[src/rtl/muldiv_32_if.sv]
// muldiv_32_if: handshake and register-transfer bundle for the HI/LO
// multiply/divide unit.
//   start/op/operand_s/operand_t : launch an operation (op 00 MULT, 01 MULTU,
//                                  10 DIV, 11 DIVU)
//   write_hi/write_lo/write_data : MTHI/MTLO register writes
//   busy/done/div_by_zero        : iteration status and completion pulse
//   hi/lo                        : HI/LO register contents (MFHI/MFLO source)
// The master modport drives requests; the slave modport is the unit itself.
interface muldiv_32_if #(
  parameter int WIDTH = 32
);
  logic             start;
  logic [1:0]       op;
  logic [WIDTH-1:0] operand_s;
  logic [WIDTH-1:0] operand_t;
  logic             write_hi;
  logic             write_lo;
  logic [WIDTH-1:0] write_data;
  logic             busy;
  logic             done;
  logic             div_by_zero;
  logic [WIDTH-1:0] hi;
  logic [WIDTH-1:0] lo;

  modport master (
    output start, op, operand_s, operand_t, write_hi, write_lo, write_data,
    input  busy, done, div_by_zero, hi, lo
  );

  modport slave (
    input  start, op, operand_s, operand_t, write_hi, write_lo, write_data,
    output busy, done, div_by_zero, hi, lo
  );
endinterface

[src/rtl/muldiv_32.sv]
// muldiv_32: iterative radix-2 multiply/divide unit owning the HI and LO
// registers. Multiplies use shift-add and divides use restoring division, both
// on operand magnitudes, one bit per cycle; signs are fixed up when the result
// is written back.
// Ports:
//   clock   : rising-edge clock
//   reset_n : synchronous active-low reset
//   bus     : muldiv_32_if slave (start/op/operands, MTHI/MTLO writes,
//             busy/done/div_by_zero status, hi/lo registers)
module muldiv_32 #(
  parameter int WIDTH = 32
) (
  input  logic        clock,
  input  logic        reset_n,
  muldiv_32_if.slave  bus
);

  localparam logic [1:0] IDLE = 2'd0;
  localparam logic [1:0] RUN  = 2'd1;
  localparam logic [1:0] DONE = 2'd2;

  localparam int            CW   = $clog2(WIDTH) + 1;
  localparam logic [CW-1:0] LAST = CW'(WIDTH - 1);

  logic [1:0]       state_q, state_d;
  logic [CW-1:0]    count_q, count_d;
  logic [1:0]       op_q, op_d;
  // accHi holds the partial product upper half or the partial remainder;
  // accLo holds the multiplier being shifted out or the dividend/quotient.
  logic [WIDTH:0]   accHi_q, accHi_d;
  logic [WIDTH-1:0] accLo_q, accLo_d;
  logic [WIDTH-1:0] opnd_q, opnd_d;
  logic [WIDTH-1:0] hi_q, hi_d;
  logic [WIDTH-1:0] lo_q, lo_d;
  logic             negRes_q, negRes_d;
  logic             negRem_q, negRem_d;
  logic             dbz_q, dbz_d;

  // Operand magnitudes and signs for the launching request.
  logic             isSigned, sNeg, tNeg, divZero;
  logic [WIDTH-1:0] magS, magT;

  always_comb begin
    isSigned = ~bus.op[0];
    sNeg     = isSigned & bus.operand_s[WIDTH-1];
    tNeg     = isSigned & bus.operand_t[WIDTH-1];
    magS     = sNeg ? (~bus.operand_s + 1'b1) : bus.operand_s;
    magT     = tNeg ? (~bus.operand_t + 1'b1) : bus.operand_t;
    divZero  = bus.op[1] & (bus.operand_t == '0);
  end

  // One iteration step. Multiply adds the multiplicand when the low multiplier
  // bit is set, then shifts {accHi, accLo} right. Divide shifts the next
  // dividend bit into the remainder and subtracts the divisor if it fits.
  logic [WIDTH:0]     addend, sum, shifted, diff;
  logic               fits;
  logic [WIDTH:0]     accHiIt;
  logic [WIDTH-1:0]   accLoIt;

  always_comb begin
    addend  = accLo_q[0] ? {1'b0, opnd_q} : '0;
    sum     = accHi_q + addend;
    shifted = {accHi_q[WIDTH-1:0], accLo_q[WIDTH-1]};
    fits    = shifted >= {1'b0, opnd_q};
    diff    = shifted - {1'b0, opnd_q};
    if (op_q[1]) begin
      accHiIt = fits ? diff : shifted;
      accLoIt = {accLo_q[WIDTH-2:0], fits};
    end else begin
      accHiIt = {1'b0, sum[WIDTH:1]};
      accLoIt = {sum[0], accLo_q[WIDTH-1:1]};
    end
  end

  // Sign correction of the finished magnitudes. The remainder magnitude is
  // always below the divisor so it fits in WIDTH bits.
  logic [2*WIDTH-1:0] prodMag, prod;
  logic [WIDTH-1:0]   quo, rem;

  always_comb begin
    prodMag = {accHiIt[WIDTH-1:0], accLoIt};
    prod    = negRes_q ? (~prodMag + 1'b1) : prodMag;
    quo     = negRes_q ? (~accLoIt + 1'b1) : accLoIt;
    rem     = negRem_q ? (~accHiIt[WIDTH-1:0] + 1'b1) : accHiIt[WIDTH-1:0];
  end

  // Next-state logic. Writes and starts are honoured whenever the unit is not
  // iterating; a start in the DONE cycle chains straight into the next
  // operation. A zero divisor is caught at launch and goes directly to DONE
  // with the flag set and HI/LO untouched.
  always_comb begin
    state_d  = state_q;
    count_d  = count_q;
    op_d     = op_q;
    accHi_d  = accHi_q;
    accLo_d  = accLo_q;
    opnd_d   = opnd_q;
    hi_d     = hi_q;
    lo_d     = lo_q;
    negRes_d = negRes_q;
    negRem_d = negRem_q;
    dbz_d    = dbz_q;
    case (state_q)
      RUN: begin
        accHi_d = accHiIt;
        accLo_d = accLoIt;
        count_d = count_q + 1'b1;
        if (count_q == LAST) begin
          state_d = DONE;
          dbz_d   = 1'b0;
          if (op_q[1]) begin
            hi_d = rem;
            lo_d = quo;
          end else begin
            hi_d = prod[2*WIDTH-1:WIDTH];
            lo_d = prod[WIDTH-1:0];
          end
        end
      end
      IDLE, DONE: begin
        state_d = IDLE;
        if (bus.write_hi) hi_d = bus.write_data;
        if (bus.write_lo) lo_d = bus.write_data;
        if (bus.start) begin
          op_d = bus.op;
          if (divZero) begin
            state_d = DONE;
            dbz_d   = 1'b1;
          end else begin
            state_d  = RUN;
            dbz_d    = 1'b0;
            count_d  = '0;
            accHi_d  = '0;
            negRes_d = sNeg ^ tNeg;
            negRem_d = sNeg;
            accLo_d  = bus.op[1] ? magS : magT;
            opnd_d   = bus.op[1] ? magT : magS;
          end
        end
      end
      default: state_d = IDLE;
    endcase
  end

  // State registers with synchronous active-low reset.
  always_ff @(posedge clock) begin
    if (!reset_n) begin
      state_q  <= IDLE;
      count_q  <= '0;
      op_q     <= '0;
      accHi_q  <= '0;
      accLo_q  <= '0;
      opnd_q   <= '0;
      hi_q     <= '0;
      lo_q     <= '0;
      negRes_q <= 1'b0;
      negRem_q <= 1'b0;
      dbz_q    <= 1'b0;
    end else begin
      state_q  <= state_d;
      count_q  <= count_d;
      op_q     <= op_d;
      accHi_q  <= accHi_d;
      accLo_q  <= accLo_d;
      opnd_q   <= opnd_d;
      hi_q     <= hi_d;
      lo_q     <= lo_d;
      negRes_q <= negRes_d;
      negRem_q <= negRem_d;
      dbz_q    <= dbz_d;
    end
  end

  assign bus.busy        = (state_q == RUN);
  assign bus.done        = (state_q == DONE);
  assign bus.div_by_zero = (state_q == DONE) & dbz_q;
  assign bus.hi          = hi_q;
  assign bus.lo          = lo_q;

endmodule

[src/flat_wrapper.sv]
// flat-port wrapper written by rule: the top's interface ports become plain ports
module muldiv_32_flat 
#(
  parameter int WIDTH = 32
)
  (clock, reset_n, bus_start, bus_op, bus_operand_s, bus_operand_t, bus_write_hi, bus_write_lo, bus_write_data, bus_busy, bus_done, bus_div_by_zero, bus_hi, bus_lo);
  muldiv_32_if #(.WIDTH(WIDTH)) bus_i ();
  input  logic clock;
  input  logic reset_n;
  input wire logic [$bits(bus_i.start)-1:0] bus_start;
  input wire logic [$bits(bus_i.op)-1:0] bus_op;
  input wire logic [$bits(bus_i.operand_s)-1:0] bus_operand_s;
  input wire logic [$bits(bus_i.operand_t)-1:0] bus_operand_t;
  input wire logic [$bits(bus_i.write_hi)-1:0] bus_write_hi;
  input wire logic [$bits(bus_i.write_lo)-1:0] bus_write_lo;
  input wire logic [$bits(bus_i.write_data)-1:0] bus_write_data;
  output wire logic [$bits(bus_i.busy)-1:0] bus_busy;
  output wire logic [$bits(bus_i.done)-1:0] bus_done;
  output wire logic [$bits(bus_i.div_by_zero)-1:0] bus_div_by_zero;
  output wire logic [$bits(bus_i.hi)-1:0] bus_hi;
  output wire logic [$bits(bus_i.lo)-1:0] bus_lo;
  assign bus_i.start = bus_start;
  assign bus_i.op = bus_op;
  assign bus_i.operand_s = bus_operand_s;
  assign bus_i.operand_t = bus_operand_t;
  assign bus_i.write_hi = bus_write_hi;
  assign bus_i.write_lo = bus_write_lo;
  assign bus_i.write_data = bus_write_data;
  assign bus_busy = bus_i.busy;
  assign bus_done = bus_i.done;
  assign bus_div_by_zero = bus_i.div_by_zero;
  assign bus_hi = bus_i.hi;
  assign bus_lo = bus_i.lo;
  muldiv_32 #(.WIDTH(WIDTH)) u_core (.clock(clock), .reset_n(reset_n), .bus(bus_i));
endmodule
[config.mk]
export PLATFORM = asap7
export DESIGN_NAME = muldiv_32_flat
export DESIGN_NICKNAME = d
export VERILOG_FILES = /design/src/rtl/muldiv_32_if.sv /design/src/rtl/muldiv_32.sv /design/src/flat_wrapper.sv
export SDC_FILE = /design/constraint.sdc
export NUM_CORES = 1
export LEC_CHECK = 0
export ABC_AREA = 1
export BUFFER_PORTS_ARGS = -buffer_cell BUFx2_ASAP7_75t_R
export CAP_MARGIN = 20
export CORE_AREA = 1 1 35.6 35.8
export CORNER = WC
export CTS_CLUSTER_DIAMETER = 30
export CTS_CLUSTER_SIZE = 30
export DETAILED_ROUTE_END_ITERATION = 8
export DIE_AREA = 0 0 36.6 36.8
export PLACE_DENSITY = 0.4
export SLEW_MARGIN = 40
export SYNTH_ARGS = -nofsm -noshare
export SYNTH_HDL_FRONTEND = slang
export SYNTH_SLANG_ARGS = --single-unit
[constraint.sdc]
# times in ps, capacitances in fF
create_clock -name clock -period 800 [get_ports clock]
set_input_delay 120 -clock clock [delete_from_list [all_inputs] [get_ports clock]]
set_output_delay 120 -clock clock [all_outputs]
set_load 5 [all_outputs]
==> results of run 1 <==
-- worst max path at each step --
stage,startpoint,end,slack (ps),cells after the start
floorplan,u_core.accLo_q[31]$_SDFFE_PN0P_,u_core.bus.hi[24]$_SDFFE_PN0P_,-49,24
global placement,u_core.accLo_q[31]$_SDFFE_PN0P_,u_core.bus.hi[27]$_SDFFE_PN0P_,-75,22
detailed placement,u_core.accLo_q[31]$_SDFFE_PN0P_,u_core.bus.hi[23]$_SDFFE_PN0P_,-73,24
CTS,u_core.accLo_q[31]$_SDFFE_PN0P_,u_core.bus.hi[31]$_SDFFE_PN0P_,-57,22
global route,u_core.accLo_q[31]$_SDFFE_PN0P_,u_core.bus.hi[20]$_SDFFE_PN0P_,-88,24
finish,u_core.opnd_q[0]$_SDFFE_PN0P_,u_core.bus.hi[30]$_SDFFE_PN0P_,-51,26
-- power by group --
part	switching, W	internal, W	total [W]	leakage, nW
Clock	0.000116	0.000127	0.000243	156
Combinational	0.000386	0.000306	0.000696	4190
Sequential	0.0000168	0.000230	0.000247	483
-- stage by stage --
step	hold WS (ps)	area (um^2)	TNS, ps	setup WS (ps)	util
floorplan	80.57	309.1	-905.7	-48.91	-
global placement	83.07	361.1	-2009	-74.78	0.3023
CTS	37.18	375.0	-1369	-56.89	0.3140
finish	48.71	380.8	-1257	-51.36	0.3188
global route	41.75	380.8	-2859	-88.37	0.3188
detailed placement	83.78	362.3	-1951	-72.52	0.3034
-- layer usage --
metal	part of all wire	wire length [um]	up-vias	GRT usage
M7	0	0	-	0
M6	0	0	0	0
M5	0.012	147	0	0.01435
M4	0.051	596	129	0.01892
M3	0.50	5908	1045	0.2173
M2	0.43	5116	15756	0.2471
M1	-	-	10807	-
-- timing repair --
action | CTS | global route
setup buffers | 19 | 36
resized for setup | 31 | 46
hold endpoints to repair | 0 | 0
hold buffers | 0 | 0
cloned | 2 | 1
pin swaps | 35 | 37
setup endpoints to repair | 36 | 51
-- state kept, by name (all words and copies together), names as in the netlist --
signal	cells
u_core.accLo_q	32
u_core.op_q	1
u_core.bus.hi	32
u_core.negRes_q	1
u_core.count_q	6
u_core.state_q	2
u_core.accHi_q	33
u_core.dbz_q	1
u_core.bus.lo	32
u_core.negRem_q	1
u_core.opnd_q	32
-- synthesized netlist by cell type, types with 67 or more instances --
master and instances:
OAI21x1 210, AND3x1 67, NAND2x1 317, BUFx2 119
XOR2x2 110, OA21x2 185, INVx1 428, AOI21x1 244
AND2x2 171, OR3x1 70, NOR2x1 312, AO21x1 245
DFFHQNx1 173
-- worst max-delay path, stage by stage, from the launching register on --
cell and delay, ps:
DFFHQNx1 86, BUFx2 47, INVx1 20, AND3x1 42, INVx1 24, FAx1 46
AOI211x1 46, BUFx2 44, NOR3x1 26, OAI21x1 30, AOI21x1 45, NOR2x1 29
AOI21x1 22, NAND2x1 22, INVx1 19, NOR2x1 28, BUFx3 37, NAND2x1 18
NOR2x1 29, NAND2x1 25, NOR2x1 21, NAND2x1 22, AOI21x1 23, NOR2x1 24
AOI21x1 18, NAND2x1 29, AOI21x1 17
-- cell families (layout without fill, tap and decap cells) --
group	Yosys count	in the layout	synth area share
adders and majority gates	2	2	0.001324
DFF	173	173	0.1636
AOI/OAI and AO/OA	967	967	0.3439
xor gates and xnor gates	141	141	0.07334
and+or+nand+nor	1052	1053	0.3141
buffers and inverters	591	1256	0.1037
-- placed cells by master (no fill, tap or decap), drive strengths merged --
cell     synthesis  routed
AND2           177     177
DFFHQN         173     173
NAND3           21      21
AOI22            5       5
OA21           185     185
AO221            2       2
OA211           29      29
OA22             1       1
NOR3            19      19
OAI22            5       5
XOR2           110     110
OR3             70      70
INV            443     446
OAI21          210     210
AND5             2       2
NOR2           322     323
AND3            68      68
XNOR2           31      31
AO22             6       6
OR4              7       7
AO21           248     248
AOI21          244     244
CKINVDC          0      12
AND4            16      16
OR2             25      25
AOI221          28      28
FA               2       2
NAND2          325     325
BUF            148     798
AOI211           4       4
-- area by class of cell --
class,instances,area [um^2]
timing repair buffer,781,62.66
clock buffer,17,5.307
sequential,173,50.53
inverter,443,20.00
clock inverter,15,4.432
multi-input combinational,2163,228.5
tap,321,9.360
fill,6366,813.6
==> impl_metrics.py, run 1 <==
metrics = {
    "power": {
        "pwr_density_cell_nw_per_um2": 3115,
        "peakVddDrop_v": 0.001316,
        "p_total_w": 0.001186,
        "power.leakage_nw": 4834,
    },
    "floorplan": {
        "core_um2": 1194,
        "rows": 128,
        "die_x_um": 36.60,
        "die_area_um2": 1347,
        "die_y_um": 36.80,
        "start_util": 0.2582,
        "pin_count": 170,
    },
    "final_layout": {
        "antennaDiodeCount": 0,
        "drive_above_1_share": 0.4084,
        "nets": 3684,
        "area_growth_syn_to_layout_pct": 23.49,
        "stdcell_count": 3913,
    },
    "yosys": {
        "yosys-top-cells-area": "DFFHQNx1, AOI21x1, NAND2x1",
        "synth_seq_cells": 173,
        "ys_seq_area_frac": 0.1636,
        "netlist_area_um2": 308.4,
        "synth_top_area_frac": 0.1636,
        "synth_cell_types": 41,
        "ys.flop_type": "DFFHQNx1",
        "syn_inst": 2926,
        "syn_area_per_cell_um2": 0.1054,
        "synth_fp_nets": 3031,
        "synth_top_area_cell": "DFFHQNx1",
        "async_reset_ff_frac": 0,
        "ys_warn_count": 1,
    },
    "setup_path": {
        "endpoint_kind": "flip-flop",
        "critical_path_arrival_ps": 965,
        "r2r-end": "u_core.bus.hi[30]$_SDFFE_PN0P_",
        "ff2ff_path_depth": 26,
        "r2r_slack_ps": -51,
        "required_ps": 913,
        "r2r-start": "u_core.opnd_q[0]$_SDFFE_PN0P_",
        "worstPathMaxFanout": 3,
        "path_class": "reg -> reg",
        "startpoint_type": "flip-flop",
    },
    "job": {
        "maxCapViolCount": 0,
    },
    "routing": {
        "vias": 27737,
        "wirelength_mm": 11.77,
        "drtIter0Drc": 326,
        "firstDrtPassIters": 5,
        "wl_per_cell_um": 3.007,
        "ant_nets": 0,
        "drc": 0,
        "via_per_inst": 7.088,
    },
    "clock_network": {
        "numCtsBuffers": 17,
        "cts.sinks": 173,
        "root_buffer": "BUFx8",
        "clk_latency_ps": 126,
        "h-tree-depth": 4,
        "cts_tree": "done",
        "clockBufferDepth": 2,
        "cts.clk_slew.worst_paths_ps": 23,
    },
    "timing": {
        "worst_pin_slew_ps": 186.3,
        "rsz0062_at_grt": "yes",
        "final-max-slew-violation-count": 0,
        "clock_skew_ps": 10.57,
        "fmaxAchievable_ghz": 1.175,
        "period_minus_slack_ps": 851.4,
        "fin_crit_sh": 1.064,
        "max_slew_margin": 0.4179,
        "setup_viol": 36,
        "setup_ws_ps": -51.36,
        "hold_viol_final": 0,
    },
    "grt": {
        "grt_pass1_vias": 24289,
        "grt_pass1_wl_mm": 16.35,
        "grt_overflow": 0,
        "gr-usage-all-layers": 0.1033,
        "grt_max_degree": 66,
    },
    "run_status": {
        "status": "complete, but fails checks",
        "violations": "negative setup slack",
    },
    "placed_design": {
        "place_inst": 3821,
        "gp_congestion": 0.6026,
        "port_buffers": 169,
        "dp_hpwl_mm": 10.01,
    },
    "worst_hold_path": {
        "hold_path_depth": 3,
        "min_delay_worst_endpoint": "u_core.bus.hi[25]$_SDFFE_PN0P_",
        "min_from": "bus_write_data[25]",
        "min_path_type": "in -> reg",
    },
}
Power figures use the tool's default switching activity.
==> run 2, diff against run 1 <==
Settings changed: CORE_AREA 1 1 35.6 35.8 to 1 1 30.3 42.1, DIE_AREA 0 0 36.6 36.8 to 0 0 31.3 43.1.
==> run 2 against run 1 <==
The flow still finishes with violations (negative setup slack). Fmax decreased by 0.56%. Clock power increased by 6%. Routed wire length increased by 4.3%. Worst hold slack got worse by 15 ps. First-iteration DRC count increased by 16%. Clock skew increased by 14 ps. Setup slack got worse by 4.8 ps. Sequential share of layout area decreased by 0.25 points. Largest power group unchanged.
==> impl_metrics.py, run 2 (same netlist as run 1, synthesis figures left out) <==
metrics = {
    "run_status": {
        "status": "complete, but fails checks",
        "violations": "negative setup slack",
    },
    "setup_path": {
        "critical_path.max_stage_delay_ps": 100,
        "cp_common_cell": "NAND2x1",
        "r2r_slack_ps": -56,
        "setup.worst_path.start": "u_core.accLo_q[0]$_SDFFE_PN0P_",
        "endpoint_kind": "flip-flop",
        "crit_chain": "BUFx6f -> BUFx3 -> OA21x2 -> NOR2x1 -> NAND2x1 -> BUFx3 -> NOR2x1 -> NAND2x1 -> OAI21x1 -> XNOR2x2 -> OR2x2 -> OAI21x1 -> NOR2x1 -> NAND2x1 -> NOR2x2 -> NAND2x2 -> NAND2x1 -> NAND2x1 -> INVx1 -> OAI21x1 -> NAND3x1 -> AOI21x1",
        "required_ps": 906,
        "critical_path_arrival_ps": 963,
        "r2r-start": "u_core.accLo_q[0]$_SDFFE_PN0P_",
        "r2r-end": "u_core.bus.hi[23]$_SDFFE_PN0P_",
        "ff2ff_path_depth": 22,
        "slowest_stage": "DFFHQNx2",
        "path_class": "reg -> reg",
        "worstPathMaxFanout": 10,
        "startpoint_type": "flip-flop",
    },
    "final_layout": {
        "area_growth_syn_to_layout_pct": 25.89,
        "utilization": 0.3253,
        "largest_reg_flops": 33,
        "top_register": "u_core.accHi_q",
        "nets": 3745,
        "antennaDiodeCount": 0,
        "final_cell_mix": "BUFx2, INVx1, NAND2x1, NOR2x1, AOI21x1",
        "drive_above_1_share": 0.4180,
        "layout_commonest_cell": "BUFx2",
    },
    "floorplan": {
        "die_x_um": 31.30,
        "die_y_um": 43.10,
        "die_area_um2": 1349,
        "core_um2": 1193,
        "pin_count": 170,
        "start_util": 0.2584,
        "rows": 151,
    },
    "routing": {
        "wl_m2_mm": 4.370,
        "wirelength_mm": 12.27,
        "wl_per_cell_um": 3.044,
        "ant_nets": 0,
        "firstDrtPassIters": 4,
        "drc": 0,
        "via_per_inst": 6.884,
        "wl_m3_mm": 7.204,
        "wl_m4_um": 490,
        "drtIter0Drc": 379,
        "vias": 27749,
        "maxUsedRoutingLayer": "M5",
    },
    "timing": {
        "max_slew_margin": 0.4168,
        "fmaxAchievable_ghz": 1.168,
        "fin_crit_sh": 1.070,
        "clock_skew_ps": 24.15,
        "final-max-slew-violation-count": 0,
        "rsz0062_at_grt": "yes",
        "period_minus_slack_ps": 856.1,
        "worst_pin_slew_ps": 186.6,
        "setup_viol": 36,
        "hold_viol_final": 0,
        "setup_ws_ps": -56.12,
    },
    "power": {
        "pwr_density_cell_nw_per_um2": 3130,
        "pwr-share-seq": 0.204,
        "p_int_w": 0.0006860,
        "comb_power_share": 0.584,
        "clockPowerShare": 0.212,
        "power.leakage_nw": 5028,
        "peakVddDrop_v": 0.001930,
        "switching_share": 0.4313,
        "p_total_w": 0.001215,
        "p_sw_w": 0.0005241,
    },
    "job": {
        "maxCapViolCount": 0,
    },
    "clock_network": {
        "numCtsBuffers": 17,
        "h-tree-depth": 4,
        "root_buffer": "BUFx8",
        "cts.sinks": 173,
        "clk_latency_ps": 136,
        "cts_tree": "done",
        "clockBufferDepth": 2,
        "cts.clk_slew.worst_paths_ps": 24,
        "cts_hold_buf": 0,
    },
    "placed_design": {
        "gp_congestion": 0.6228,
        "dp_hpwl_mm": 10.58,
        "port_buffers": 169,
    },
    "worst_hold_path": {
        "hold_path_depth": 3,
        "min_delay_worst_endpoint": "u_core.bus.hi[25]$_SDFFE_PN0P_",
        "min_path_type": "in -> reg",
        "min_from": "bus_write_data[25]",
    },
    "grt": {
        "grt_pass1_vias": 24855,
        "gr-usage-all-layers": 0.1088,
        "grt_max_degree": 61,
        "grt_pass1_wl_mm": 16.88,
        "grt_overflow": 0,
    },
}
## run 2: cell types whose count changed in the layout (fill, tap and decap cells not counted), moves of 3 or more
cell    previous run  this run
AND2x2           166       163
AND2x4            11        14
BUFx12             0         3
BUFx2            654       681
BUFx3             75        99
BUFx6f            34        44
INVx1            413       409
INVx2             22        26
NOR2x1           297       300
NOR2x2            26        22
## run 2: cell type report
cell class | count | area [um^2]
Fill cell | 6321 | 805.1
Clock inverter | 13 | 3.528
Sequential cell | 173 | 50.53
Inverter | 443 | 20.06
Timing Repair Buffer | 843 | 68.57
Tap cell | 378 | 11.02
Clock buffer | 19 | 6.182
Multi-Input combinational cell | 2162 | 228.3
## run 2: through the flow
step | setup slack (ps) | instances | hold WS, ps | TNS [ps] | area, um^2
CTS | -53.73 | 3994 | 31.02 | -1195 | 383.1
detailed placement | -82.39 | 3931 | 86.37 | -2246 | 368.6
floorplan | -48.91 | 2926 | 80.57 | -905.7 | 309.1
global route | -83.63 | 4031 | 29.06 | -2334 | 388.2
finish | -56.12 | 4031 | 34.01 | -1292 | 388.2
global placement | -83.02 | 3923 | 86.36 | -2268 | 367.2
## run 2: power by group through the flow
stage	clock network (W)	logic, W	registers, W
floorplan	0	0.000478	0.000250
detailed placement	0	0.000681	0.000254
global route	0.000267	0.000740	0.000249
finish	0.000258	0.000710	0.000248
CTS	0.000260	0.000702	0.000248
global placement	0	0.000679	0.000255
## run 2: layer usage
layer / vias to the layer above / GRT usage
M7: - / 0
M2: 15751 / 0.2123
M3: 938 / 0.2705
M6: 0 / 0
M4: 131 / 0.01670
M5: 0 / 0.01638
M1: 10929 / -
## run 2: repair_timing
action / CTS / global route
setup buffers: 29 / 33
pin swaps: 40 / 37
resized for setup: 64 / 40
cloned: 2 / 0
endpoints found under the setup margin: 43 / 50
## run 2: worst max path at each step
stage | endpoint | slack, ps | cells past startpoint
floorplan | u_core.bus.hi[24]$_SDFFE_PN0P_ | -49 | 24
global placement | u_core.bus.hi[26]$_SDFFE_PN0P_ | -83 | 22
detailed placement | u_core.bus.hi[30]$_SDFFE_PN0P_ | -82 | 23
CTS | u_core.bus.hi[29]$_SDFFE_PN0P_ | -54 | 24
global route | u_core.bus.hi[29]$_SDFFE_PN0P_ | -84 | 24
finish | u_core.bus.hi[23]$_SDFFE_PN0P_ | -56 | 22
## run 2: worst max-delay path: cells and delay by family, from the launching register on
family	cells	cell delay, ps
buffers and inverters	4	143
xor gates and xnor gates	1	63
and+or+nand+nor	12	374
DFF	1	100
AOI/OAI and AO/OA	5	150
==> run 3, diff against run 2 <==
--- a/config.mk
+++ b/config.mk
@@ -8,3 +8,2 @@
 export ABC_AREA = 1
-export BUFFER_PORTS_ARGS = -buffer_cell BUFx2_ASAP7_75t_R
 export CAP_MARGIN = 20
@@ -16,3 +15,4 @@
 export DIE_AREA = 0 0 31.3 43.1
-export PLACE_DENSITY = 0.4
+export DONT_BUFFER_PORTS = 1
+export PLACE_DENSITY = 0.39
 export SLEW_MARGIN = 40
==> constraint.sdc (replaced) <==
# times in ps, capacitances in fF
create_clock -name clock -period 800 [get_ports clock]
set_input_delay 160 -clock clock [delete_from_list [all_inputs] [get_ports clock]]
set_output_delay 160 -clock clock [all_outputs]
set_load 5 [all_outputs]
==> run 3 against run 2 <==
The flow still finishes with violations (negative setup slack). Combinational power down 3.5%. Routed wire length increased by 0.92%. Cell count decreased by 5.4%. Via count fell by 1.8%. Register-to-register slack lost 7 ps. Clock skew down 12 ps. Critical path depth decreased by 1. Setup slack worse by 6.7 ps. Largest cell class unchanged. Largest power group unchanged.
==> impl_metrics.py, run 3 (same netlist as run 1, synthesis figures left out) <==
metrics = {
    "grt": {
        "grt_pass1_wl_mm": 16.91,
        "gr-usage-all-layers": 0.1091,
        "grt_overflow": 0,
        "grt_pass1_vias": 24557,
        "grt_max_degree": 78,
    },
    "timing": {
        "fin_crit_sh": 1.079,
        "setup_ws_ps": -62.82,
        "setup_viol": 48,
        "worst_pin_slew_ps": 181.0,
        "clock_skew_ps": 12.00,
        "hold_viol_final": 0,
        "period_minus_slack_ps": 862.8,
        "rsz0062_at_grt": "yes",
        "finalSetupTns_ps": -1593,
        "final-max-slew-violation-count": 0,
        "fmaxAchievable_ghz": 1.159,
        "max_slew_margin": 0.4344,
    },
    "final_layout": {
        "area_growth_syn_to_layout_pct": 20.51,
        "antennaDiodeCount": 0,
        "stdcell_count": 3814,
        "final_cell_mix": "BUFx2, INVx1, NAND2x1, NOR2x1",
        "layout_commonest_cell": "BUFx2",
        "largest_reg_flops": 33,
        "drive_above_1_share": 0.3885,
        "nets": 3530,
        "top_register": "u_core.accHi_q",
    },
    "routing": {
        "via_per_inst": 7.148,
        "wirelength_mm": 12.38,
        "drc": 0,
        "ant_nets": 0,
        "drtIter0Drc": 259,
        "firstDrtPassIters": 4,
        "wl_per_cell_um": 3.247,
        "vias": 27262,
    },
    "power": {
        "switching_share": 0.4215,
        "pwr-share-seq": 0.210,
        "comb_power_share": 0.574,
        "p_total_w": 0.001193,
        "power.leakage_nw": 4722,
        "peakVddDrop_v": 0.001299,
        "clockPowerShare": 0.216,
        "p_int_w": 0.0006855,
        "pwr_density_cell_nw_per_um2": 3211,
        "p_sw_w": 0.0005030,
    },
    "worst_hold_path": {
        "min_path_type": "in -> reg",
        "min_from": "bus_write_data[25]",
    },
    "placed_design": {
        "port_buffers": 0,
        "place_inst": 3714,
        "gp_congestion": 0.6249,
        "dp_hpwl_mm": 10.58,
    },
    "floorplan": {
        "die_y_um": 43.10,
        "die_area_um2": 1349,
        "start_util": 0.2584,
        "rows": 151,
        "die_x_um": 31.30,
        "pin_count": 170,
        "core_um2": 1193,
    },
    "setup_path": {
        "startpoint_type": "flip-flop",
        "required_ps": 904,
        "endpoint_kind": "flip-flop",
        "r2r-start": "u_core.accHi_q[16]$_SDFFE_PN0P_",
        "setup.worst_path.start": "u_core.accHi_q[16]$_SDFFE_PN0P_",
        "critical_path_arrival_ps": 967,
        "path_class": "reg -> reg",
        "worstPathMaxFanout": 7,
    },
    "clock_network": {
        "cts_tree": "done",
        "numCtsBuffers": 17,
        "cts.sinks": 173,
        "clk_latency_ps": 127,
        "clockBufferDepth": 2,
        "cts.clk_slew.worst_paths_ps": 21,
        "root_buffer": "BUFx8",
        "h-tree-depth": 4,
    },
    "run_status": {
        "status": "complete, but fails checks",
        "violations": "negative setup slack",
    },
    "job": {
        "maxCapViolCount": 0,
    },
}
-- run 3: changes by cell type in the layout (fill, tap and decap cells not counted), moves of 10 or more --
| cell | change |
|---|---|
| BUFx3 | -14 |
| NOR2x2 | +13 |
| BUFx2 | -188 |
| NOR2x1 | -13 |
| BUFx6f | -10 |
-- run 3: area by class of cell --
class	count	area (um^2)
fill	5964	821.7
multi-input combinational	2162	229.5
timing repair buffer	628	52.02
sequential	173	50.55
inverter	443	20.08
tap	378	11.02
clock buffer	23	7.334
clock inverter	7	1.123
-- run 3: final timing paths --
kind / slack (ps) / end / cells after the start
worst max register to register: -63 / u_core.bus.hi[22]$_SDFFE_PN0P_ / 21
worst max-delay path: -63 / u_core.bus.hi[22]$_SDFFE_PN0P_ / 21
worst min-delay path: 58 / u_core.bus.hi[25]$_SDFFE_PN0P_ / 2
worst min register to register: 85 / u_core.accHi_q[32]$_SDFFE_PN0P_ / 1
-- run 3: critical path, stage by stage (launching register included) --
cell	delay, ps
DFFHQNx1	104
BUFx3	44
XOR2x2	56
NOR2x2	23
NAND2x1	21
OR2x2	35
NOR2x1	20
INVx2	20
OAI21x1	30
NOR2x2	46
BUFx6f	48
INVx4	18
AOI21x1	21
AOI21x1	35
NAND2x1	55
NOR2x2	37
NAND2x1	32
NOR2x1	38
NAND2x1	31
AO21x1	39
AND4x1	48
OA21x2	32
-- run 3: routing by layer --
metal | part of all wire | wire length [um] | track usage
M2 | 0.34 | 4179 | 0.2020
M3 | 0.58 | 7130 | 0.2686
M4 | 0.053 | 658 | 0.02152
M5 | 0.033 | 414 | 0.02693
M6 | 0 | 0 | 0
M7 | 0 | 0 | 0
-- run 3: metrics by stage --
stage | utilization | cell area [um^2] | worst slack, ps | hold slack, ps
after global placement | 0.2941 | 350.9 | -97.57 | 83.20
after global routing | 0.3114 | 371.6 | -79.74 | 47.27
after CTS | 0.3074 | 366.9 | -49.60 | 43.36
after floorplan | - | 309.7 | -48.91 | 80.57
after detailed placement | 0.2955 | 352.6 | -85.28 | 83.88
final | 0.3114 | 371.6 | -62.82 | 58.26
-- run 3: timing repair --
item / CTS / global route
setup endpoints to repair: 43 / 52
cloned: 3 / 1
hold buffers: 0 / 0
pin swaps: 48 / 39
setup buffers: 39 / 21
gates resized for setup: 70 / 32
-- run 3: power groups by stage --
stage	Sequential [W]	Combinational [W]	Clock, W
3_3_place_gp	0.000257	0.000647	0
6_report	0.000250	0.000685	0.000258
5_1_grt	0.000252	0.000712	0.000268
4_1_cts	0.000251	0.000675	0.000261
3_5_place_dp	0.000257	0.000649	0
2_1_floorplan	0.000251	0.000480	0
